Note: the PDK is modified. The flow below ran on IHP SG13G2 with a modified .lib file, in which the cells' delays, pin capacitances and power were randomly rescaled. The results are therefore not those of the original IHP SG13G2. The other PDK files (.lef, .gds, wire RC) are unchanged.

[src/rtl/fifo_pkg.sv]
// Shared definitions for the FIFO stream reader slice.
// Holds the default data/counter widths and the width helper used to size the
// skid-buffer occupancy, skid-buffer pointers and burst beat counters.
package fifo_pkg;

  localparam int DATA_W_DEF = 32;
  localparam int CNT_W_DEF  = 16;

  // Bits needed to hold any value in 0..max_val (at least 1).
  function automatic int cnt_w(input int max_val);
    return (max_val < 2) ? 1 : $clog2(max_val + 1);
  endfunction

endpackage

[src/rtl/fifo_stream_reader_if.sv]
// Bundle of the FIFO read port and the output valid/ready stream.
// Signals:
//   fifo_empty / fifo_rdata : from the FIFO
//   fifo_re                 : read enable to the FIFO
//   m_valid/m_data/m_last   : output stream from the reader
//   m_ready                 : consumer ready
// Modports: master = the reader, slave = FIFO plus consumer side.
interface fifo_stream_reader_if
  import fifo_pkg::*;
#(
  parameter int DATA_W = DATA_W_DEF
);

  logic              fifo_empty;
  logic              fifo_re;
  logic [DATA_W-1:0] fifo_rdata;
  logic              m_valid;
  logic              m_ready;
  logic [DATA_W-1:0] m_data;
  logic              m_last;

  modport master (
    input  fifo_empty, fifo_rdata, m_ready,
    output fifo_re, m_valid, m_data, m_last
  );

  modport slave (
    output fifo_empty, fifo_rdata, m_ready,
    input  fifo_re, m_valid, m_data, m_last
  );

endinterface

[src/rtl/fifo_stream_reader_skid_buf.sv]
// skid_buf: small register FIFO that absorbs the FIFO read latency.
// Ports:
//   i_clk, i_rst : clock, synchronous active-high reset
//   i_push/i_data: write one entry at the tail
//   i_pop        : advance the head
//   o_head       : head entry (register output)
//   o_occ        : current occupancy
// Overflow/underflow are prevented by the caller's read-issue logic.
module skid_buf
  import fifo_pkg::*;
#(
  parameter  int DATA_W = DATA_W_DEF,
  parameter  int DEPTH  = 2,
  localparam int OCC_W  = cnt_w(DEPTH),
  localparam int PTR_W  = cnt_w(DEPTH - 1)
) (
  input  logic              i_clk,
  input  logic              i_rst,
  input  logic              i_push,
  input  logic [DATA_W-1:0] i_data,
  input  logic              i_pop,
  output logic [DATA_W-1:0] o_head,
  output logic [OCC_W-1:0]  o_occ
);

  logic [DATA_W-1:0] r_mem [DEPTH];
  logic [PTR_W-1:0]  r_wr_ptr;
  logic [PTR_W-1:0]  r_rd_ptr;
  logic [OCC_W-1:0]  r_occ;

  // Explicit wrap so DEPTH need not be a power of two.
  function automatic logic [PTR_W-1:0] ptr_next(input logic [PTR_W-1:0] p);
    return (p == PTR_W'(DEPTH - 1)) ? '0 : p + 1'b1;
  endfunction

  always_ff @(posedge i_clk) begin
    if (i_rst) begin
      for (int i = 0; i < DEPTH; i++) r_mem[i] <= '0;
      r_wr_ptr <= '0;
      r_rd_ptr <= '0;
      r_occ    <= '0;
    end else begin
      if (i_push) begin
        r_mem[r_wr_ptr] <= i_data;
        r_wr_ptr        <= ptr_next(r_wr_ptr);
      end
      if (i_pop) r_rd_ptr <= ptr_next(r_rd_ptr);
      case ({i_push, i_pop})
        2'b10:   r_occ <= r_occ + 1'b1;
        2'b01:   r_occ <= r_occ - 1'b1;
        default: r_occ <= r_occ;
      endcase
    end
  end

  assign o_head = r_mem[r_rd_ptr];
  assign o_occ  = r_occ;

endmodule

[src/rtl/fifo_stream_reader.sv]
// fifo_stream_reader: drains a synchronous FIFO into a valid/ready stream.
// Ports:
//   i_clk, i_rst : clock, synchronous active-high reset
//   i_en         : allow new FIFO reads (buffered/in-flight words still drain)
//   bus          : FIFO read port + output stream (master modport)
//   o_word_cnt   : transferred word count, wraps silently
// The implicit states (empty / filling / streaming / stalled) live entirely in
// the skid occupancy and the in-flight flag; no separate state register.
module fifo_stream_reader
  import fifo_pkg::*;
#(
  parameter  int DATA_W     = DATA_W_DEF,
  parameter  int SKID_DEPTH = 2,
  parameter  int BURST_LEN  = 4,
  parameter  int CNT_W      = CNT_W_DEF,
  localparam int OCC_W      = cnt_w(SKID_DEPTH),
  localparam int BEAT_W     = cnt_w(BURST_LEN - 1)
) (
  input  logic                 i_clk,
  input  logic                 i_rst,
  input  logic                 i_en,
  fifo_stream_reader_if.master bus,
  output logic [CNT_W-1:0]     o_word_cnt
);

  logic              r_inflight;
  logic [BEAT_W-1:0] r_beat;
  logic [CNT_W-1:0]  r_word_cnt;
  logic [OCC_W-1:0]  w_occ;
  logic [DATA_W-1:0] w_head;
  logic              w_pop;
  logic              w_last;
  logic [OCC_W:0]    w_fill;
  logic [OCC_W:0]    w_limit;

  assign w_pop = bus.m_valid & bus.m_ready;

  // occ + inflight - pop < SKID_DEPTH, rearranged to avoid an underflowing
  // subtraction; one extra bit keeps the sum from wrapping.
  assign w_fill  = {1'b0, w_occ} + (OCC_W + 1)'(r_inflight);
  assign w_limit = (OCC_W + 1)'(SKID_DEPTH) + (OCC_W + 1)'(w_pop);

  assign bus.fifo_re = i_en & ~bus.fifo_empty & ~i_rst & (w_fill < w_limit);

  always_ff @(posedge i_clk) begin
    if (i_rst) r_inflight <= 1'b0;
    else       r_inflight <= bus.fifo_re;
  end

  // The FIFO returns data one cycle after the accepted read; capture it then.
  skid_buf #(
    .DATA_W (DATA_W),
    .DEPTH  (SKID_DEPTH)
  ) u_skid (
    .i_clk  (i_clk),
    .i_rst  (i_rst),
    .i_push (r_inflight),
    .i_data (bus.fifo_rdata),
    .i_pop  (w_pop),
    .o_head (w_head),
    .o_occ  (w_occ)
  );

  assign bus.m_valid = (w_occ != '0);
  assign bus.m_data  = w_head;
  assign w_last      = bus.m_valid & (r_beat == BEAT_W'(BURST_LEN - 1));
  assign bus.m_last  = w_last;

  always_ff @(posedge i_clk) begin
    if (i_rst) begin
      r_beat     <= '0;
      r_word_cnt <= '0;
    end else if (w_pop) begin
      r_beat     <= w_last ? '0 : r_beat + 1'b1;
      r_word_cnt <= r_word_cnt + 1'b1;
    end
  end

  assign o_word_cnt = r_word_cnt;

endmodule

[src/flat_wrapper.sv]
// flat-port wrapper written by rule: the top's interface ports become plain ports
module fifo_stream_reader_flat import fifo_pkg::*;
#(
  parameter  int DATA_W     = DATA_W_DEF,
  parameter  int SKID_DEPTH = 2,
  parameter  int BURST_LEN  = 4,
  parameter  int CNT_W      = CNT_W_DEF,
  localparam int OCC_W      = cnt_w(SKID_DEPTH),
  localparam int BEAT_W     = cnt_w(BURST_LEN - 1)
)
  (i_clk, i_rst, i_en, o_word_cnt, bus_fifo_empty, bus_fifo_rdata, bus_m_ready, bus_fifo_re, bus_m_valid, bus_m_data, bus_m_last);
  fifo_stream_reader_if #(.DATA_W(DATA_W)) bus_i ();
  input  logic i_clk;
  input  logic i_rst;
  input  logic i_en;
  output logic [CNT_W-1:0] o_word_cnt;
  input wire logic [$bits(bus_i.fifo_empty)-1:0] bus_fifo_empty;
  input wire logic [$bits(bus_i.fifo_rdata)-1:0] bus_fifo_rdata;
  input wire logic [$bits(bus_i.m_ready)-1:0] bus_m_ready;
  output wire logic [$bits(bus_i.fifo_re)-1:0] bus_fifo_re;
  output wire logic [$bits(bus_i.m_valid)-1:0] bus_m_valid;
  output wire logic [$bits(bus_i.m_data)-1:0] bus_m_data;
  output wire logic [$bits(bus_i.m_last)-1:0] bus_m_last;
  assign bus_i.fifo_empty = bus_fifo_empty;
  assign bus_i.fifo_rdata = bus_fifo_rdata;
  assign bus_i.m_ready = bus_m_ready;
  assign bus_fifo_re = bus_i.fifo_re;
  assign bus_m_valid = bus_i.m_valid;
  assign bus_m_data = bus_i.m_data;
  assign bus_m_last = bus_i.m_last;
  fifo_stream_reader #(.DATA_W(DATA_W), .SKID_DEPTH(SKID_DEPTH), .BURST_LEN(BURST_LEN), .CNT_W(CNT_W)) u_core (.i_clk(i_clk), .i_rst(i_rst), .i_en(i_en), .bus(bus_i), .o_word_cnt(o_word_cnt));
endmodule
[config.mk]
export PLATFORM = ihp-sg13g2
export DESIGN_NAME = fifo_stream_reader_flat
export DESIGN_NICKNAME = d
export VERILOG_FILES = /design/src/rtl/fifo_pkg.sv /design/src/rtl/fifo_stream_reader_if.sv /design/src/rtl/fifo_stream_reader_skid_buf.sv /design/src/rtl/fifo_stream_reader.sv /design/src/flat_wrapper.sv
export SDC_FILE = /design/constraint.sdc
export NUM_CORES = 1
export LEC_CHECK = 0
export BUFFER_PORTS_ARGS = -buffer_cell sg13g2_buf_2
export CAP_MARGIN = 10
export CORE_MARGIN = 18
export CORE_UTILIZATION = 56
export CTS_CLUSTER_SIZE = 4
export DETAILED_ROUTE_END_ITERATION = 8
export LIB_FILES = /design/modified/sg13g2_stdcell_typ_1p20V_25C.lib
export PLACE_DENSITY = 0.81
export SYNTH_ARGS = -nofsm -noshare
export SYNTH_HDL_FRONTEND = slang
export SYNTH_HIERARCHICAL = 1
export SYNTH_SLANG_ARGS = --single-unit
[constraint.sdc]
create_clock -name i_clk -period 2.2 [get_ports i_clk]
set_input_delay 0 -clock i_clk [delete_from_list [all_inputs] [get_ports i_clk]]
set_output_delay 0 -clock i_clk [all_outputs]
set_load 0.005 [all_outputs]
[ihp-sg13g2_excerpts/config.mk]
# Excerpt of ihp-sg13g2/config.mk
# The design's config.mk overrides what is set with ?=.
export DONT_USE_CELLS += \
sg13g2_lgcp_1 \
sg13g2_sighold \
sg13g2_slgcp_1 \
sg13g2_dfrbp_2
export IO_PLACER_V ?= Metal2
export IO_PLACER_H ?= Metal3
export MIN_ROUTING_LAYER    ?= Metal2
export MAX_ROUTING_LAYER    ?= Metal5
[ihp-sg13g2_excerpts/tech.lef]
# Excerpt of ihp-sg13g2/lef/sg13g2_tech.lef
LAYER Metal2
  TYPE ROUTING ;
  DIRECTION VERTICAL ;
  PITCH 0.48 ;
  WIDTH 0.20 ;
END Metal2
LAYER Metal3
  TYPE ROUTING ;
  DIRECTION HORIZONTAL ;
  PITCH 0.42 ;
  WIDTH 0.20 ;
END Metal3
LAYER Metal4
  TYPE ROUTING ;
  DIRECTION VERTICAL ;
  PITCH 0.48 ;
  WIDTH 0.20 ;
END Metal4
LAYER Metal5
  TYPE ROUTING ;
  DIRECTION HORIZONTAL ;
  PITCH 0.42 ;
  WIDTH 0.20 ;
END Metal5
# Excerpt of ihp-sg13g2/lef/sg13g2_stdcell.lef
SITE CoreSite
  CLASS CORE ;
  SIZE 0.48 BY 3.78 ;
END CoreSite
[ihp-sg13g2_excerpts/setRC.tcl]
# Excerpt of ihp-sg13g2/setRC.tcl
# Resistance in kohm and capacitance in pF, per um of wire. Final timing uses extracted values instead.
set_layer_rc -layer Metal2 -resistance 2.53519E-03 -capacitance 1.69121E-04
set_layer_rc -layer Metal3 -resistance 1.54329E-03 -capacitance 1.82832E-04
set_layer_rc -layer Metal4 -resistance 6.31424E-04 -capacitance 1.66454E-04
set_layer_rc -layer Metal5 -resistance 6.84051E-04 -capacitance 8.57431E-05
set_wire_rc -signal -resistance 2.07259E-03 -capacitance 1.73072E-04
set_wire_rc -clock -resistance 2.48603E-03 -capacitance 1.44812E-04
[ihp-sg13g2_excerpts/modified/cells.lib]
/* Modified .lib (not the original IHP SG13G2 values) */
/* Excerpt of the modified library that the flow read. Cells: for some kinds of gate, the type with
   the most instances after synthesis (run 1). Some cells of the worst setup path after synthesis
   (run 1) are included. Delay tables are given for some arcs of that path, cut to the rows and
   columns near its slews and loads. Of an arc's conditions, only those that set its delay on the
   path are kept. The other tables are samples, cut to their first index points. Other cells,
   attributes and tables are omitted. */
/* /design/modified/sg13g2_stdcell_typ_1p20V_25C.lib (modified) */
library (sg13g2_stdcell_typ_1p20V_25C) {
  delay_model : table_lookup;
  capacitive_load_unit (1,pf);
  leakage_power_unit : "1pW";
  time_unit : "1ns";
  voltage_unit : "1V";
  input_threshold_pct_fall : 50;
  input_threshold_pct_rise : 50;
  nom_voltage : 1.2;
  output_threshold_pct_fall : 50;
  output_threshold_pct_rise : 50;
  slew_lower_threshold_pct_fall : 20;
  slew_lower_threshold_pct_rise : 20;
  slew_upper_threshold_pct_fall : 80;
  slew_upper_threshold_pct_rise : 80;
  power_lut_template (POWER_7x7ds1) {
    variable_1 : input_transition_time;
    variable_2 : total_output_net_capacitance;
  }
  lu_table_template (TIMING_DELAY_7x7ds1) {
    variable_1 : input_net_transition;
    variable_2 : total_output_net_capacitance;
  }
  power_lut_template (passive_POWER_7x1ds1) {
    variable_1 : input_transition_time;
  }
  cell (sg13g2_a21o_1) {
    area : 12.7008;
    pin (X) {
      direction : "output";
      function : "((A1*A2)+B1)";
      max_capacitance : 0.3;
      timing () {
        related_pin : "A2";
        timing_sense : positive_unate;
        timing_type : combinational;
        when : "!B1";
        cell_rise (TIMING_DELAY_7x7ds1) {
          index_1 ("0.174, 0.3294, 0.6408, 1.263");
          index_2 ("0.001, 0.0234");
          values ( \
            "0.204726, 0.308559", \
            "0.257429, 0.364098", \
            "0.334188, 0.448265", \
            "0.438124, 0.568506" \
          );
        }
      }
    }
    pin (A1) {
      direction : "input";
      capacitance : 0.002473;
    }
    pin (A2) {
      direction : "input";
      capacitance : 0.00255468;
    }
    pin (B1) {
      direction : "input";
      capacitance : 0.00239478;
    }
  }
  cell (sg13g2_a21oi_1) {
    area : 9.072;
    cell_leakage_power : 42.3565;
    pin (Y) {
      direction : "output";
      function : "!((A1*A2)+B1)";
      max_capacitance : 0.3;
      timing () {
        related_pin : "A1";
        timing_sense : negative_unate;
        timing_type : combinational;
        cell_fall (TIMING_DELAY_7x7ds1) {
          index_1 ("0.0186, 0.0966, 0.174");
          index_2 ("0.001, 0.0234, 0.039");
          values ( \
            "0.0568616, 0.193359, 0.285556", \
            "0.0988309, 0.253853, 0.346883", \
            "0.125087, 0.30706, 0.405265" \
          );
        }
      }
    }
    pin (A1) {
      direction : "input";
      capacitance : 0.00274267;
    }
    pin (A2) {
      direction : "input";
      capacitance : 0.00277504;
    }
    pin (B1) {
      direction : "input";
      capacitance : 0.00261924;
    }
  }
  cell (sg13g2_and3_1) {
    area : 12.7008;
    cell_leakage_power : 95.3303;
    pin (X) {
      direction : "output";
      function : "(A*B*C)";
      max_capacitance : 0.3;
      timing () {
        related_pin : "A";
        timing_sense : positive_unate;
        timing_type : combinational;
        cell_rise (TIMING_DELAY_7x7ds1) {
          index_1 ("0.0186, 0.0966, 0.174");
          index_2 ("0.001, 0.0234, 0.039");
          values ( \
            "0.0854054, 0.157233, 0.198997", \
            "0.115615, 0.187927, 0.229966", \
            "0.137607, 0.211377, 0.253436" \
          );
        }
      }
    }
    pin (A) {
      direction : "input";
      capacitance : 0.00245965;
    }
    pin (B) {
      direction : "input";
      capacitance : 0.00243898;
    }
    pin (C) {
      direction : "input";
      capacitance : 0.00244681;
    }
  }
  cell (sg13g2_buf_8) {
    area : 23.5872;
    cell_leakage_power : 325.564;
    pin (X) {
      direction : "output";
      function : "A";
      max_capacitance : 2.4;
      timing () {
        related_pin : "A";
        timing_sense : positive_unate;
        timing_type : combinational;
        cell_rise (TIMING_DELAY_7x7ds1) {
          index_1 ("0.0186, 0.0966, 0.174");
          index_2 ("0.001, 0.1872, 0.312");
          values ( \
            "0.0927449, 0.21366, 0.286479", \
            "0.155506, 0.278374, 0.350946", \
            "0.196338, 0.322465, 0.394881" \
          );
        }
      }
    }
    pin (A) {
      direction : "input";
      capacitance : 0.0103646;
    }
  }
  cell (sg13g2_dfrbpq_1) {
    area : 48.9888;
    cell_leakage_power : 183.786;
    pin (Q) {
      direction : "output";
      function : "IQ";
      max_capacitance : 0.3;
      timing () {
        related_pin : "CLK";
        timing_sense : non_unate;
        timing_type : rising_edge;
        cell_rise (TIMING_DELAY_7x7ds1) {
          index_1 ("0.0186, 0.0966");
          index_2 ("0.001, 0.0234, 0.039");
          values ( \
            "0.228216, 0.323472, 0.386713", \
            "0.283069, 0.379165, 0.442576" \
          );
        }
      }
    }
    pin (CLK) {
      direction : "input";
      capacitance : 0.00246502;
      internal_power () {
        rise_power (passive_POWER_7x1ds1) {
          index_1 ("0.0186, 0.0966");
          values ( \
            "0.0171225, 0.0165238" \
          );
        }
      }
    }
    pin (D) {
      direction : "input";
      capacitance : 0.00126346;
    }
    pin (RESET_B) {
      direction : "input";
      capacitance : 0.00452713;
    }
    ff (IQ,IQN) {
      clear : "RESET_B'";
      clocked_on : "CLK";
      next_state : "D";
    }
  }
  cell (sg13g2_inv_1) {
    area : 5.4432;
    cell_leakage_power : 48.5125;
    pin (Y) {
      direction : "output";
      function : "!(A)";
      max_capacitance : 0.3;
      timing () {
        related_pin : "A";
        timing_sense : negative_unate;
        timing_type : combinational;
        cell_rise (TIMING_DELAY_7x7ds1) {
          index_1 ("0.0186, 0.0966");
          index_2 ("0.001, 0.0234");
          values ( \
            "0.0250889, 0.103574", \
            "0.0485967, 0.155402" \
          );
        }
      }
    }
    pin (A) {
      direction : "input";
      capacitance : 0.00318287;
    }
  }
  cell (sg13g2_mux2_1) {
    area : 18.144;
    cell_leakage_power : 88.682;
    pin (X) {
      direction : "output";
      function : "(!S*A0)+(S*A1)";
      max_capacitance : 0.3;
      timing () {
        related_pin : "A0";
        timing_sense : positive_unate;
        timing_type : combinational;
        cell_rise (TIMING_DELAY_7x7ds1) {
          index_1 ("0.0186, 0.0966");
          index_2 ("0.001, 0.0234");
          values ( \
            "0.125975, 0.238582", \
            "0.182603, 0.295741" \
          );
        }
      }
      internal_power () {
        related_pin : "S";
        rise_power (POWER_7x7ds1) {
          index_1 ("0.0186, 0.0966");
          index_2 ("0.001, 0.0234, 0.039");
          values ( \
            "0.0141598, 0.0147535, 0.0147964", \
            "0.0140173, 0.0145809, 0.014672" \
          );
        }
      }
    }
    pin (A0) {
      direction : "input";
      capacitance : 0.00261372;
    }
    pin (A1) {
      direction : "input";
      capacitance : 0.00271153;
    }
    pin (S) {
      direction : "input";
      capacitance : 0.00474729;
    }
  }
  cell (sg13g2_nand2_1) {
    area : 7.2576;
    cell_leakage_power : 42.2477;
    pin (Y) {
      direction : "output";
      function : "!(A*B)";
      max_capacitance : 0.3;
      internal_power () {
        related_pin : "B";
        rise_power (POWER_7x7ds1) {
          index_1 ("0.0186, 0.0966");
          index_2 ("0.001, 0.0234");
          values ( \
            "0.00195651, 0.00210449", \
            "0.0018035, 0.00196796" \
          );
        }
      }
    }
    pin (A) {
      direction : "input";
      capacitance : 0.00314566;
    }
    pin (B) {
      direction : "input";
      capacitance : 0.00324615;
    }
  }
  cell (sg13g2_nand4_1) {
    area : 10.8864;
    pin (Y) {
      direction : "output";
      function : "!(A*B*C*D)";
      max_capacitance : 0.3;
      timing () {
        related_pin : "C";
        timing_sense : negative_unate;
        timing_type : combinational;
        cell_fall (TIMING_DELAY_7x7ds1) {
          index_1 ("0.0966, 0.174");
          index_2 ("0.001, 0.0234");
          values ( \
            "0.162502, 0.445008", \
            "0.190283, 0.485413" \
          );
        }
      }
    }
    pin (A) {
      direction : "input";
      capacitance : 0.00312942;
    }
    pin (B) {
      direction : "input";
      capacitance : 0.00328127;
    }
    pin (C) {
      direction : "input";
      capacitance : 0.00330169;
    }
    pin (D) {
      direction : "input";
      capacitance : 0.00326928;
    }
  }
  cell (sg13g2_nor2_1) {
    area : 7.2576;
    cell_leakage_power : 44.7787;
    pin (Y) {
      direction : "output";
      function : "!(A+B)";
      max_capacitance : 0.3;
    }
    pin (A) {
      direction : "input";
      capacitance : 0.00285824;
    }
    pin (B) {
      direction : "input";
      capacitance : 0.00274392;
    }
  }
  cell (sg13g2_nor4_1) {
    area : 10.8864;
    pin (Y) {
      direction : "output";
      function : "!(A+B+C+D)";
      max_capacitance : 0.3;
      timing () {
        related_pin : "B";
        timing_sense : negative_unate;
        timing_type : combinational;
        cell_rise (TIMING_DELAY_7x7ds1) {
          index_1 ("0.174, 0.3294, 0.6408");
          index_2 ("0.001, 0.0234, 0.039");
          values ( \
            "0.17877, 0.49738, 0.712924", \
            "0.20643, 0.544292, 0.760864", \
            "0.241032, 0.627981, 0.854562" \
          );
        }
      }
    }
    pin (A) {
      direction : "input";
      capacitance : 0.00280754;
    }
    pin (B) {
      direction : "input";
      capacitance : 0.00282282;
    }
    pin (C) {
      direction : "input";
      capacitance : 0.00279399;
    }
    pin (D) {
      direction : "input";
      capacitance : 0.00266263;
    }
  }
  cell (sg13g2_o21ai_1) {
    area : 9.072;
    cell_leakage_power : 53.1888;
    pin (Y) {
      direction : "output";
      function : "!((A1+A2)*B1)";
      max_capacitance : 0.3;
      timing () {
        related_pin : "A1";
        timing_sense : negative_unate;
        timing_type : combinational;
        cell_rise (TIMING_DELAY_7x7ds1) {
          index_1 ("0.0186, 0.0966, 0.174");
          index_2 ("0.001, 0.0234");
          values ( \
            "0.0775361, 0.259407", \
            "0.110604, 0.296997", \
            "0.132105, 0.329167" \
          );
        }
      }
    }
    pin (A1) {
      direction : "input";
      capacitance : 0.00448416;
    }
    pin (A2) {
      direction : "input";
      capacitance : 0.004443;
    }
    pin (B1) {
      direction : "input";
      capacitance : 0.00426881;
    }
  }
  cell (sg13g2_or3_1) {
    area : 12.7008;
    cell_leakage_power : 51.2077;
    pin (X) {
      direction : "output";
      function : "(A+B+C)";
      max_capacitance : 0.3;
      timing () {
        related_pin : "A";
        timing_sense : positive_unate;
        timing_type : combinational;
        cell_rise (TIMING_DELAY_7x7ds1) {
          index_1 ("0.0186, 0.0966, 0.174");
          index_2 ("0.001, 0.0234");
          values ( \
            "0.0626197, 0.128231", \
            "0.102279, 0.168273", \
            "0.129242, 0.196295" \
          );
        }
      }
    }
    pin (A) {
      direction : "input";
      capacitance : 0.00249046;
    }
    pin (B) {
      direction : "input";
      capacitance : 0.00242652;
    }
    pin (C) {
      direction : "input";
      capacitance : 0.00230696;
    }
  }
  cell (sg13g2_tiehi) {
    area : 7.2576;
    cell_leakage_power : 40.6463;
    pin (L_HI) {
      direction : "output";
      function : "1";
    }
  }
  cell (sg13g2_xnor2_1) {
    area : 14.5152;
    cell_leakage_power : 75.9591;
    pin (Y) {
      direction : "output";
      function : "!(A^B)";
      max_capacitance : 0.3;
      timing () {
        related_pin : "A";
        timing_sense : non_unate;
        timing_type : combinational;
        cell_rise (TIMING_DELAY_7x7ds1) {
          index_1 ("0.0186, 0.0966, 0.174");
          index_2 ("0.001, 0.0234, 0.039");
          values ( \
            "0.0957371, 0.32809, 0.486371", \
            "0.144211, 0.384706, 0.543627", \
            "0.174323, 0.433606, 0.5939" \
          );
        }
      }
    }
    pin (A) {
      direction : "input";
      capacitance : 0.00736454;
    }
    pin (B) {
      direction : "input";
      capacitance : 0.00666569;
    }
  }
}
(results with the modified .lib)
; ---- Yosys cells after proc, flatten, opt, wreduce, memory -nomap -nowiden
; Memories as Yosys holds them, arrays and structs flattened. A register that Yosys moved wholly into a read port is not among the register bits.
; Index checks and enable logic that the tools add are counted.
[classes]
n_addsub = 8
n_lt_le_gt_ge = 1
n_reduce_logical = 3
muxes = 14
n_div = 0
n_bitwise = 7
multipliers = 0
n_eq_ne = 3
shift = 0
[ops]
columns = op, count
row1 = two-way mux 32 bit, 1
row2 = OR reduction 32 bit, 1
row3 = adder 16 x 1 -> 16 bit (second input constant), 1
row4 = two-way mux 1 bit, 11
row5 = AND 1 bit, 5
row6 = adder 2 x 1 -> 2 bit (second input constant), 2
row7 = equality test 2 bit (second input constant), 2
row8 = case mux 2 bit (2 select lines), 1
row9 = nonzero test 2 bit, 2
row10 = adder 2 x 1 -> 3 bit, 1
row11 = adder 2 x 1 -> 3 bit (first input constant), 1
row12 = less-than comparator 3 bit, 1
row13 = adder 1 bit (second input constant), 2
row14 = equality test 2 x 1 -> 1 bit (second input constant), 1
row15 = two-way mux 2 bit, 1
row16 = NOT 1 bit, 2
row17 = subtractor 2 x 1 -> 2 bit (second input constant), 1
[totals]
memories = 1
elab_cells = 43
reg_bits = 23
latchBits = 0
out_inout_bits = 51
mem_bits_rw = 64
mem_bits_ro = 0
[mem_list]
columns = memory, words, width, rd, rd_clocked_by_memory_dff, write_ports, line_no
row1 = u_core.u_skid.r_mem, 2, 32, 1, 1, 2, fifo_stream_reader_skid_buf.sv:26  ; logic [DATA_W-1:0] r_mem [DEPTH];

; ---- Logic depth before layout (Yosys ltp)
; Gate-level depths: netlist (run 1).
[depth]
ltp_word = 5
ltp_mapped = 6
depth_no_buf = 5

; ---- Modules after synthesis
; Netlist (run 1), hierarchy kept.
[modules_own_cells]
columns = module, area_each_um2, n_inst, cells_per_inst
row1 = skid_buf, 6642.5, 1, 339
row2 = fifo_stream_reader, 1776.3, 1, 105

; ---- Worst setup path before layout (run 1)
; OpenSTA, ideal clock, no wires.
[synth_timing]
path_kind = reg-to-reg
startpoint = register u_core.r_word_cnt[2], in the netlist u_core/o_word_cnt[2]
endpoint = register u_core.r_word_cnt[11], in the netlist u_core/o_word_cnt[11]
t_required_ns = 1.996
t_arrival_ns = 1.380
setup_time_ns = 0.204
path_stages_with_launch = 5
setup_slack_ns = 0.617
synth_period_minus_slack_ns = 1.583
path_buffers = 0
cell_sequence = dfrbpq_1 -> nand4_1 -> nor4_1 -> a21o_1 -> a21oi_1
[synth_between]
elab_chain_cells = 1
[synth_rtl]
columns = item, line_no
row1 = "start, declared", fifo_stream_reader.sv:28  ; logic [CNT_W-1:0] r_word_cnt;
row2 = "start signal, assigned", fifo_stream_reader.sv:75  ; r_word_cnt <= r_word_cnt + 1'b1;
row3 = adder 16 x 1 -> 16 bit, fifo_stream_reader.sv:75
; Every way passes these cells.
; A chain may end at the register's enable or synchronous reset.

; ---- Cells and area after synthesis (run 1), for the excerpt's cell types
[synth_cell_usage]
columns = cell, count, total_area_um2
row1 = dfrbpq_1, 88, 4311.0
row2 = nand2_1, 74, 537.1
row3 = a21oi_1, 42, 381.0
row4 = mux2_1, 35, 635.0
row5 = nor2_1, 21, 152.4
row6 = buf_8, 9, 212.3
row7 = xnor2_1, 9, 130.6
row8 = inv_1, 7, 38.1
row9 = o21ai_1, 6, 54.4
row10 = or3_1, 5, 63.5
row11 = nand4_1, 5, 54.4
row12 = a21o_1, 2, 25.4
row13 = and3_1, 2, 25.4
row14 = nor4_1, 2, 21.8
row15 = tiehi, 2, 14.5
row16 = types not in the excerpt (16), 135, 1761.7
row17 = all cells, 444, 8418.8

; ---- Slew, load and delay along the worst setup path after synthesis (run 1)
; OpenSTA, ideal clock, no wires.
[synth_launch]
path_kind = reg-to-reg
launch_clock_arrival_ns = 0.0000
[synth_arcs]
columns = cell, arc, edge_in_out, input_transition_ns, fanout, load_pF, cell_delay_ns
row1 = dfrbpq_1, CLK->Q, rise->rise, 0.0000, 4, 0.0191, 0.2918
row2 = nand4_1, C->Y, rise->fall, 0.1263, 5, 0.0158, 0.3624
row3 = nor4_1, B->Y, fall->rise, 0.3331, 3, 0.0127, 0.3831
row4 = a21o_1, A2->X, rise->rise, 0.3365, 1, 0.0027, 0.2674
row5 = a21oi_1, A1->Y, rise->fall, 0.0487, 1, 0.0013, 0.0748
[synth_path_end]
t_arrival_ns = 1.3795
t_required_ns = 1.9963
setup_slack_ns = 0.6168

(results with the modified .lib)
==> reports/metrics.cfg, run 1 <==
[outcome]
outcome = finished with violations
violations = max-fanout violations

[power]
p_leak_uw = 0.1913
power_density_mw_per_mm2 = 499.8
vdd_ir_drop_max_mv = 7.734

[detailed_routing]
routed_wl_mm = 15.24
firstDrtPassIters = 4
vias = 3580
wl_per_cell_um = 21.96
drc = 0
vias_per_cell = 5.159
drtIter0Drc = 158
antenna_left = 0

[synth]
yosysTopAreaCell = dfrbpq_1
synth-seq-cells = 88
synth-main-ff-cell = dfrbpq_1
yosys_warnings = 5
synthTopCellsByCount = 88 x dfrbpq_1, 74 x nand2_1, 60 x nand2_2, 42 x a21oi_1, 35 x mux2_1
synth_area_leaders = dfrbpq_1 51%, nand2_2 7.8%, mux2_1 7.5%
synth.distinct_cells = 31
synth_comb_area_leader = simple AND/OR/NAND/NOR gates
synthMostInstantiatedCell = dfrbpq_1
synth.area.mux_share = 0.07543
synth.cell_area_mm2 = 0.008419
seq_area_frac_synth = 0.5121
synth_compound_area_frac = 0.1078
synth_cells = 444
yosys.area_share.simple = 0.2004
synth.top_cell.area_share = 0.5121
synth_xor_area_frac = 0.02414
avgSynthCellArea_um2 = 18.96

[worst_setup_path]
cp.required_ns = 2.20
cpMaxStageDelayCell = mux2_1
cpMostUsedCell = buf_2
crit_type = register to primary output
crit_buf_inv = 3
crit_path_max_fanout = 8
path_cells = buf_2 -> buf_2 -> mux2_1 -> buf_2
cp.arrival_ns = 2.08
cp_top_family = buffers and inverters
start_kind = register
crit_path_max_incr_delay_ns = 0.34
critPathCaptureType = primary output

[sta]
finalCriticalPeriod_ns = 2.082
drv_fanout = 1
worst_pin_slew_ns = 0.4927
hold_viol_final = 0
setup_viol = 0
drv_slew = 0
fin_ws_ns = 0.1175
slew_headroom = 0.8035
rsz0062_at_grt = true
clock_skew_ns = 0.006994
min_period_over_period = 0.9466
fmax_mhz = 480.2

[floorplanning]
core_mm2 = 0.01475
die_h_um = 158.6
initial_core_util = 0.5709
design.die.area_mm2 = 0.02516
taps = 0
die_w_um = 158.6
placementRows = 32
io_pins = 88

[layout]
fillers = 665
drive_gt1_frac = 0.2911
final_net_count = 725
area_growth_syn_to_layout_pct = 26.14
antenna_cells = 0
finish.utilization = 0.7201

[clocking]
cts_tree = built
clock_latency_ns = 0.65
cts_buffers = 17
cts.sinks = 88
clkSlewWorstSetupHoldPaths_ns = 0.07
clock_path_buffers = 2
htreeDepth = 4
cts-root-buf = buf_4

[placement]
port_buffers = 87
place_ws_ns = 0.4120
gp_congestion = 0.5242
dpl.hpwl_mm = 11.39

[hold_path]
hp-class = input pin to register

[global_route]
grt_pass1_vias = 3865
grt_pass1_wl_mm = 24.70
grt_antenna_before_repair = 0
track_usage = 0.08391
overflow = 0
grt_max_degree = 17

[run]
drv_cap = 0

[logic make-up (layout without fill, tap and decap cells)]
| family | after synthesis | in the layout |
|---|---|---|
| AO/OA/AOI/OAI | 81 | 81 |
| XOR/XNOR | 14 | 14 |
| buffers and inverters | 37 | 201 |
| flip-flops | 88 | 88 |
| multiplexers | 35 | 35 |
| other | 2 | 88 |
| AND/OR/NAND/NOR | 187 | 187 |
[final timing paths]
check / to / cells after the start / slack [ns] / from
max: bus_m_data[11] / 4 / 0.12 / register
min: u_core/u_skid/r_mem[0][4] / 4 / 0.28 / bus_fifo_rdata[4]
max reg2reg: u_core/r_inflight / 5 / 0.28 / u_core/r_inflight
min reg2reg: u_core/u_skid/r_mem[1][15] / 2 / 0.47 / u_core/u_skid/r_mem[1][15]
[repair_timing]
item                                   CTS  global route
setup endpoints to repair                1             9
pin swaps                                0             0
endpoints found under the hold margin   79             0
setup buffers                            0             0
hold buffers                            37             0
gates resized for setup                  1             1
[registers in the layout, indices dropped and copies added, names as in the netlist, named ones only]
signal                  cells
u_core/u_skid/r_wr_ptr      1
u_core/r_beat               2
u_core/o_word_cnt          16
u_core/u_skid/o_occ         2
u_core/r_inflight           1
u_core/u_skid/r_mem        64
u_core/u_skid/r_rd_ptr      1
[metrics by stage]
step | hold WS [ns] | power, µW | TNS [ns] | area [µm²] | cells
2_1_floorplan | 0.1075 | 4110 | 0 | 9043 | 530
3_3_place_gp | 0.2897 | 4214 | 0 | 9558 | 632
3_5_place_dp | 0.2975 | 4228 | 0 | 9558 | 632
4_1_cts | 0.2427 | 5322 | 0 | 10610 | 694
5_1_grt | 0.2498 | 5441 | -0.006758 | 10620 | 694
6_report | 0.2803 | 5308 | 0 | 10620 | 694
[worst min-delay path, cell delays in order]
cell           delay [ns]
dlygate4sd3_1        0.59
buf_2                0.16
nand2_2              0.06
a21oi_2              0.07
[report_power, final]
group / internal, µW / switching, µW
combinational: 390 / 266
clock: 691 / 405
sequential: 3500 / 55.1
[layout by cell type (no fill, tap or decap), drive strengths merged, types with 6 or more instances in the layout]
cell / instances
dlygate4sd3: 37
nand2: 134
nor2: 21
nor2b: 6
xnor2: 9
nand3: 6
dfrbpq: 88
o21ai: 6
inv: 7
tiehi: 88
mux2: 35
a21oi: 72
buf: 157
[cell type report]
class                      count  area [µm²]  share of cell area
tie                           88       638.7             0.06014
clock buffer                  25       450.0             0.04237
multi-input combinational    317        3433              0.3233
inverter                       7       38.10            0.003588
sequential                    88        4311              0.4059
timing repair buffer         169        1749              0.1647
[per-layer routing]
| metal | vias to the layer above | global-route usage | routed length, µm |
|---|---|---|---|
| Metal2 | 1577 | 0.2295 | 9017 |
| Metal5 | - | 0 | 0 |
| Metal4 | 0 | 0.001252 | 305 |
| Metal1 | 1953 | - | - |
| Metal3 | 50 | 0.1188 | 5915 |
Power figures use the tool's default switching activity.
==> run 2: changes to the inputs <==
Settings changed: CORE_UTILIZATION 56 to 61, GPL_TIMING_DRIVEN set to 0, PLACE_DENSITY 0.81 to 0.88.
Clock period 2.2 ns to 2.4 ns, I/O delays scaled along.
(results with the modified .lib)
==> reports/metrics.cfg, run 2 (synthesized netlist as in run 1, its figures left out) <==
[layout]
final_common_cell = buf_2
antenna_cells = 0
largest_reg_flops = 64
stdcell_area_mm2 = 0.01109
multi_input_comb_area_mm2 = 0.003433
regMostFlops = u_core/u_skid/r_mem
drive_gt1_frac = 0.3159
final_net_count = 737
area_growth_syn_to_layout_pct = 31.75
final_cell_mix = 93 x buf_2, 88 x dfrbpq_1, 88 x tiehi
fillers = 461
seqCellArea_mm2 = 0.004311
fin_cells = 706

[sta]
rsz0062_at_grt = false
fmax_mhz = 453.7
finalCriticalPeriod_ns = 2.204
min_period_over_period = 0.9183
clock_skew_ns = 0.008483
setup_viol = 0
hold_viol_final = 0
drv_fanout = 1
fin_setup_tns_ns = 0
slew_headroom = 0.7991
fin_ws_ns = 0.1961
drv_slew = 0
worst_pin_slew_ns = 0.5038

[floorplanning]
initial_core_util = 0.6339
io_pins = 88
core_mm2 = 0.01328
die_h_um = 153.5
placementRows = 30
design.die.area_mm2 = 0.02356
taps = 0
die_w_um = 153.5

[worst_setup_path]
cp.arrival_ns = 2.20
crit_path_max_incr_delay_ns = 0.34
reg2reg_depth = 8
path_cells = buf_2 -> buf_4 -> buf_4 -> mux2_1 -> buf_2
cp.required_ns = 2.40
crit_buf_inv = 4
crit_type = register to primary output
r2r-start = u_core/u_skid/o_occ[0]
crit_path_max_fanout = 8
critPathCaptureType = primary output
rrSetupSlack_ns = 0.22
cpMaxStageDelayCell = mux2_1
rr_endpoint = u_core/o_word_cnt[6]
start_kind = register
cp_top_family = buffers and inverters

[hold_path]
min-delay-start = bus_fifo_rdata[12]
hp-class = input pin to register
holdPathEnd = u_core/u_skid/r_mem[0][12]
hold_depth = 4

[placement]
gp_congestion = 0.5175
dpl.hpwl_mm = 12.73
dp.cells = 645
place_ws_ns = 0.2118
dpl_cell_area_mm2 = 0.01004
port_buffers = 87

[outcome]
outcome = finished with violations
violations = max-fanout violations

[clocking]
clock_latency_ns = 0.65
clkSlewWorstSetupHoldPaths_ns = 0.07
cts_tree = built
clock_path_buffers = 2
htreeDepth = 4
cts_buffers = 17
cts-root-buf = buf_4
cts.sinks = 88
cts_setup_buffers = 0

[detailed_routing]
routed_wl_mm = 17.69
wl_per_cell_um = 25.06
vias_per_cell = 5.433
firstDrtPassIters = 4
drtIter0Drc = 219
vias = 3836
antenna_left = 0
drc = 0

[power]
power_density_mw_per_mm2 = 446.8
p_leak_uw = 0.1210
vdd_ir_drop_max_mv = 7.107

[global_route]
track_usage = 0.1041
overflow = 0
grt_pass1_vias = 3878
grt_antenna_before_repair = 0
grt_max_degree = 17
grt_pass1_wl_mm = 27.24

[run]
drv_cap = 0

## run 2: cell count changes in the layout (fill, tap and decap cells not counted), sizes merged
cell / delta
dlygate4sd3: -1
buf: +13
## run 2: final cells by class
| class | count | area share |
|---|---|---|
| plain buffers | 30 | 0.05611 |
| inverters | 7 | 0.003435 |
| clock buffers | 25 | 0.04057 |
| repair buffers | 151 | 0.1441 |
| flip-flops and latches | 88 | 0.3887 |
| tie cells | 88 | 0.05758 |
| multi-input cells | 317 | 0.3095 |
## run 2: what timing repair did
item / CTS / global route
pin swaps: 0 / 0
setup endpoints to repair: 11 / 12
hold endpoints to repair: 69 / 0
resized for setup: 2 / 4
hold buffers: 36 / 0
## run 2: worst max path at each step
stage | to | slack [ns] | depth (start not counted)
floorplan | u_core/o_word_cnt[11] | 0.82 | 4
global placement | u_core/o_word_cnt[11] | 0.55 | 4
detailed placement | u_core/u_skid/r_mem[0][14] | 0.21 | 7
CTS | bus_m_data[26] | 0.01 | 5
global route | u_core/o_word_cnt[6] | 0.02 | 8
finish | bus_m_data[6] | 0.20 | 5
## run 2: per-stage QoR
step	util	hold WS, ns	total power (µW)
6_report	0.8351	0.2810	4955
5_1_grt	0.8351	0.2379	5075
4_1_cts	0.8340	0.2488	4961
3_5_place_dp	0.7556	0.2850	3963
3_3_place_gp	0.7403	0.2763	3905
2_1_floorplan	-	0.1075	3767
## run 2: per-layer routing
layer   vias up  track usage  wire, µm
Metal1     1976            -         -
Metal3      131       0.1336      6601
Metal2     1729       0.2991     10130
Metal4        0     0.005258       959
Metal5        -            0         0
## run 2: worst register-to-register path: cells and delay by family (launching register included)
kind | cells | stage delay [ns]
AO/OA/AOI/OAI | 1 | 0.15
AND/OR/NAND/NOR | 2 | 0.26
buffers and inverters | 4 | 0.97
XOR/XNOR | 1 | 0.27
flip-flops | 1 | 0.37
## run 2: power by group
part	total [µW]	switching, µW	internal (µW)
registers	3260	47.4	3210
clock network	1010	371	634
logic	694	277	418
==> run 3: changes to the inputs <==
Settings changed: CORE_UTILIZATION 61 to 59, MAX_ROUTING_LAYER set to Metal4, PLACE_DENSITY 0.88 to 0.87, SYNTH_HIERARCHICAL 1 to unset.
(results with the modified .lib)
==> reports/metrics.cfg, run 3 <==
[hold_path]
hp-class = input pin to register

[detailed_routing]
wl_per_cell_um = 24.85
wl_metal2_mm = 9.393
vias = 3724
vias_per_cell = 5.583
drc = 0
wl_metal4_um = 894
wl_metal3_mm = 6.287
antenna_left = 0
routed_wl_mm = 16.57
routed.top_layer = Metal4
drtIter0Drc = 368
firstDrtPassIters = 4

[worst_setup_path]
path_cells = buf_1 -> buf_2 -> buf_2 -> mux2_1 -> buf_2
cp_top_family = buffers and inverters
crit_type = register to primary output
crit_buf_inv = 4
cp.required_ns = 2.40
cpMostUsedCell = buf_2
crit_path_max_incr_delay_ns = 0.36
cpMaxStageDelayCell = mux2_1
critPathCaptureType = primary output
start_kind = register
crit_path_max_fanout = 8
cp.arrival_ns = 2.24

[global_route]
grt_pass1_wl_mm = 25.68
grt_antenna_before_repair = 0
grt_pass1_vias = 3818
grt_max_degree = 17
overflow = 0
track_usage = 0.1457

[floorplanning]
die_h_um = 148.5
design.die.area_mm2 = 0.02205
initial_core_util = 0.6089
io_pins = 88
core_mm2 = 0.01226
die_w_um = 148.5
placementRows = 29
taps = 0

[power]
p_seq_frac = 0.712
power_density_mw_per_mm2 = 434.2
vdd_ir_drop_max_mv = 5.002
intPower_uw = 3891
clockPowerShare = 0.230
swShare = 0.1130
p_leak_uw = 0.1118
p_comb_frac = 0.058
switchingPower_uw = 495.8

[synth]
avgSynthCellArea_um2 = 18.25
yosys_warnings = 1
synth-main-ff-cell = dfrbpq_1
synth-seq-cells = 88
synth.distinct_cells = 30
synth_area_leaders = dfrbpq_1 58%, mux2_1 8.0%, o21ai_1 4.9%
synth.cell_area_mm2 = 0.007464
synth_cells = 409
yosysTopAreaCell = dfrbpq_1
synthMostInstantiatedCell = dfrbpq_1
synthTopCellsByCount = 88 x dfrbpq_1, 43 x inv_1, 40 x o21ai_1, 35 x nand2_1
synth.top_cell.area_share = 0.5776
seq_area_frac_synth = 0.5776

[layout]
antenna_cells = 0
area_growth_syn_to_layout_pct = 35.34
final_cell_mix = 105 x buf_2, 88 x dfrbpq_1, 88 x tiehi
final_net_count = 698
stdcell_area_mm2 = 0.01010
regMostFlops = u_core.u_skid.r_mem
drive_gt1_frac = 0.1919
final_common_cell = buf_2
largest_reg_flops = 64

[sta]
fmax_mhz = 445.8
fin_setup_tns_ns = 0
worst_pin_slew_ns = 0.4360
rsz0062_at_grt = false
setup_viol = 0
hold_viol_final = 0
finalCriticalPeriod_ns = 2.243
fin_ws_ns = 0.1570
drv_fanout = 1
drv_slew = 0
clock_skew_ns = 0.01161
slew_headroom = 0.8261
min_period_over_period = 0.9346

[clocking]
cts.sinks = 88
cts-root-buf = buf_4
clock_path_buffers = 2
clkSlewWorstSetupHoldPaths_ns = 0.07
cts_tree = built
clock_latency_ns = 0.65
htreeDepth = 4
cts_buffers = 17

[placement]
port_buffers = 87
dpl.hpwl_mm = 11.39
gp_congestion = 0.6216
dpl_cell_area_mm2 = 0.009052
place_ws_ns = 0.08586

[run]
drv_cap = 0

[outcome]
outcome = finished with violations
violations = max-fanout violations

-- run 3: cell types whose count changed after synthesis, sizes merged, moves of 3 or more --
cell    delta
nand2     -98
a21oi     -62
inv       +36
o21ai     +34
nand2b    +32
a22oi     +31
nor2b      -5
nor2       -4
nor3       +4
buf        -3
-- run 3: what timing repair did --
action,CTS,global route
setup endpoints to repair,2,53
gates cloned,0,0
hold buffers,36,0
resized for setup,1,6
setup buffers,0,0
endpoints found under the hold margin,69,0
-- run 3: cell type report --
type,instances,area [µm²]
sequential,88,4311
buffer,27,230.4
clock buffer,25,450.0
multi-input combinational,250,2682
timing repair buffer,146,1557
tie,88,638.7
fill,458,2157
inverter,43,234.1
-- run 3: final timing paths --
kind                         startpoint                         end  slack [ns]  cells past startpoint
max                            register              bus_m_data[16]        0.16                      5
max reg2reg           u_core.r_inflight  u_core.u_skid.r_mem[1][17]        0.23                      8
min reg2reg  u_core.u_skid.r_mem[1][12]  u_core.u_skid.r_mem[1][12]        0.47                      2
min                                i_en           u_core.r_inflight        0.24                      4
-- run 3: logic make-up (layout without fill, tap and decap cells) --
group / count (synthesis) / in the layout / synth area share
flip-flops: 88 / 88 / 0.5776
other: 1 / 88 / 0.0009724
multiplexers: 33 / 33 / 0.08023
XOR/XNOR: 14 / 14 / 0.02723
AND/OR/NAND/NOR: 121 / 121 / 0.1444
buffers and inverters: 70 / 241 / 0.06224
AO/OA/AOI/OAI: 82 / 82 / 0.1073
-- run 3: metal layers --
layer | track usage | vias up
Metal3 | 0.1381 | 139
Metal1 | - | 1870
Metal5 | - | -
Metal2 | 0.2990 | 1715
Metal4 | 0.002314 | 0
-- run 3: metrics by stage --
| stage | total power, µW | hold WS (ns) | utilization | instances |
|---|---|---|---|---|
| finish | 4387 | 0.2386 | 0.8240 | 667 |
| detailed placement | 3392 | 0.2061 | 0.7383 | 606 |
| floorplan | 3310 | 0.03660 | - | 496 |
| global route | 4482 | 0.2073 | 0.8240 | 667 |
| global placement | 3379 | 0.2021 | 0.7247 | 583 |
| CTS | 4383 | 0.2054 | 0.8231 | 667 |
-- run 3: power by group through the flow --
stage	combinational, µW	clock (µW)	sequential (µW)
after detailed placement	205	0	3190
after global placement	193	0	3190
after floorplan	126	0	3180
final	255	1010	3120
after global routing	275	1090	3120
after CTS	247	1020	3120
-- run 3: worst register-to-register path, stage by stage (launching register included) --
cell and delay (ns):
dfrbpq_1 0.42, inv_1 0.12, nor3_1 0.15, buf_2 0.21
buf_2 0.25, buf_2 0.24, buf_2 0.27, nand2_1 0.20
o21ai_1 0.10
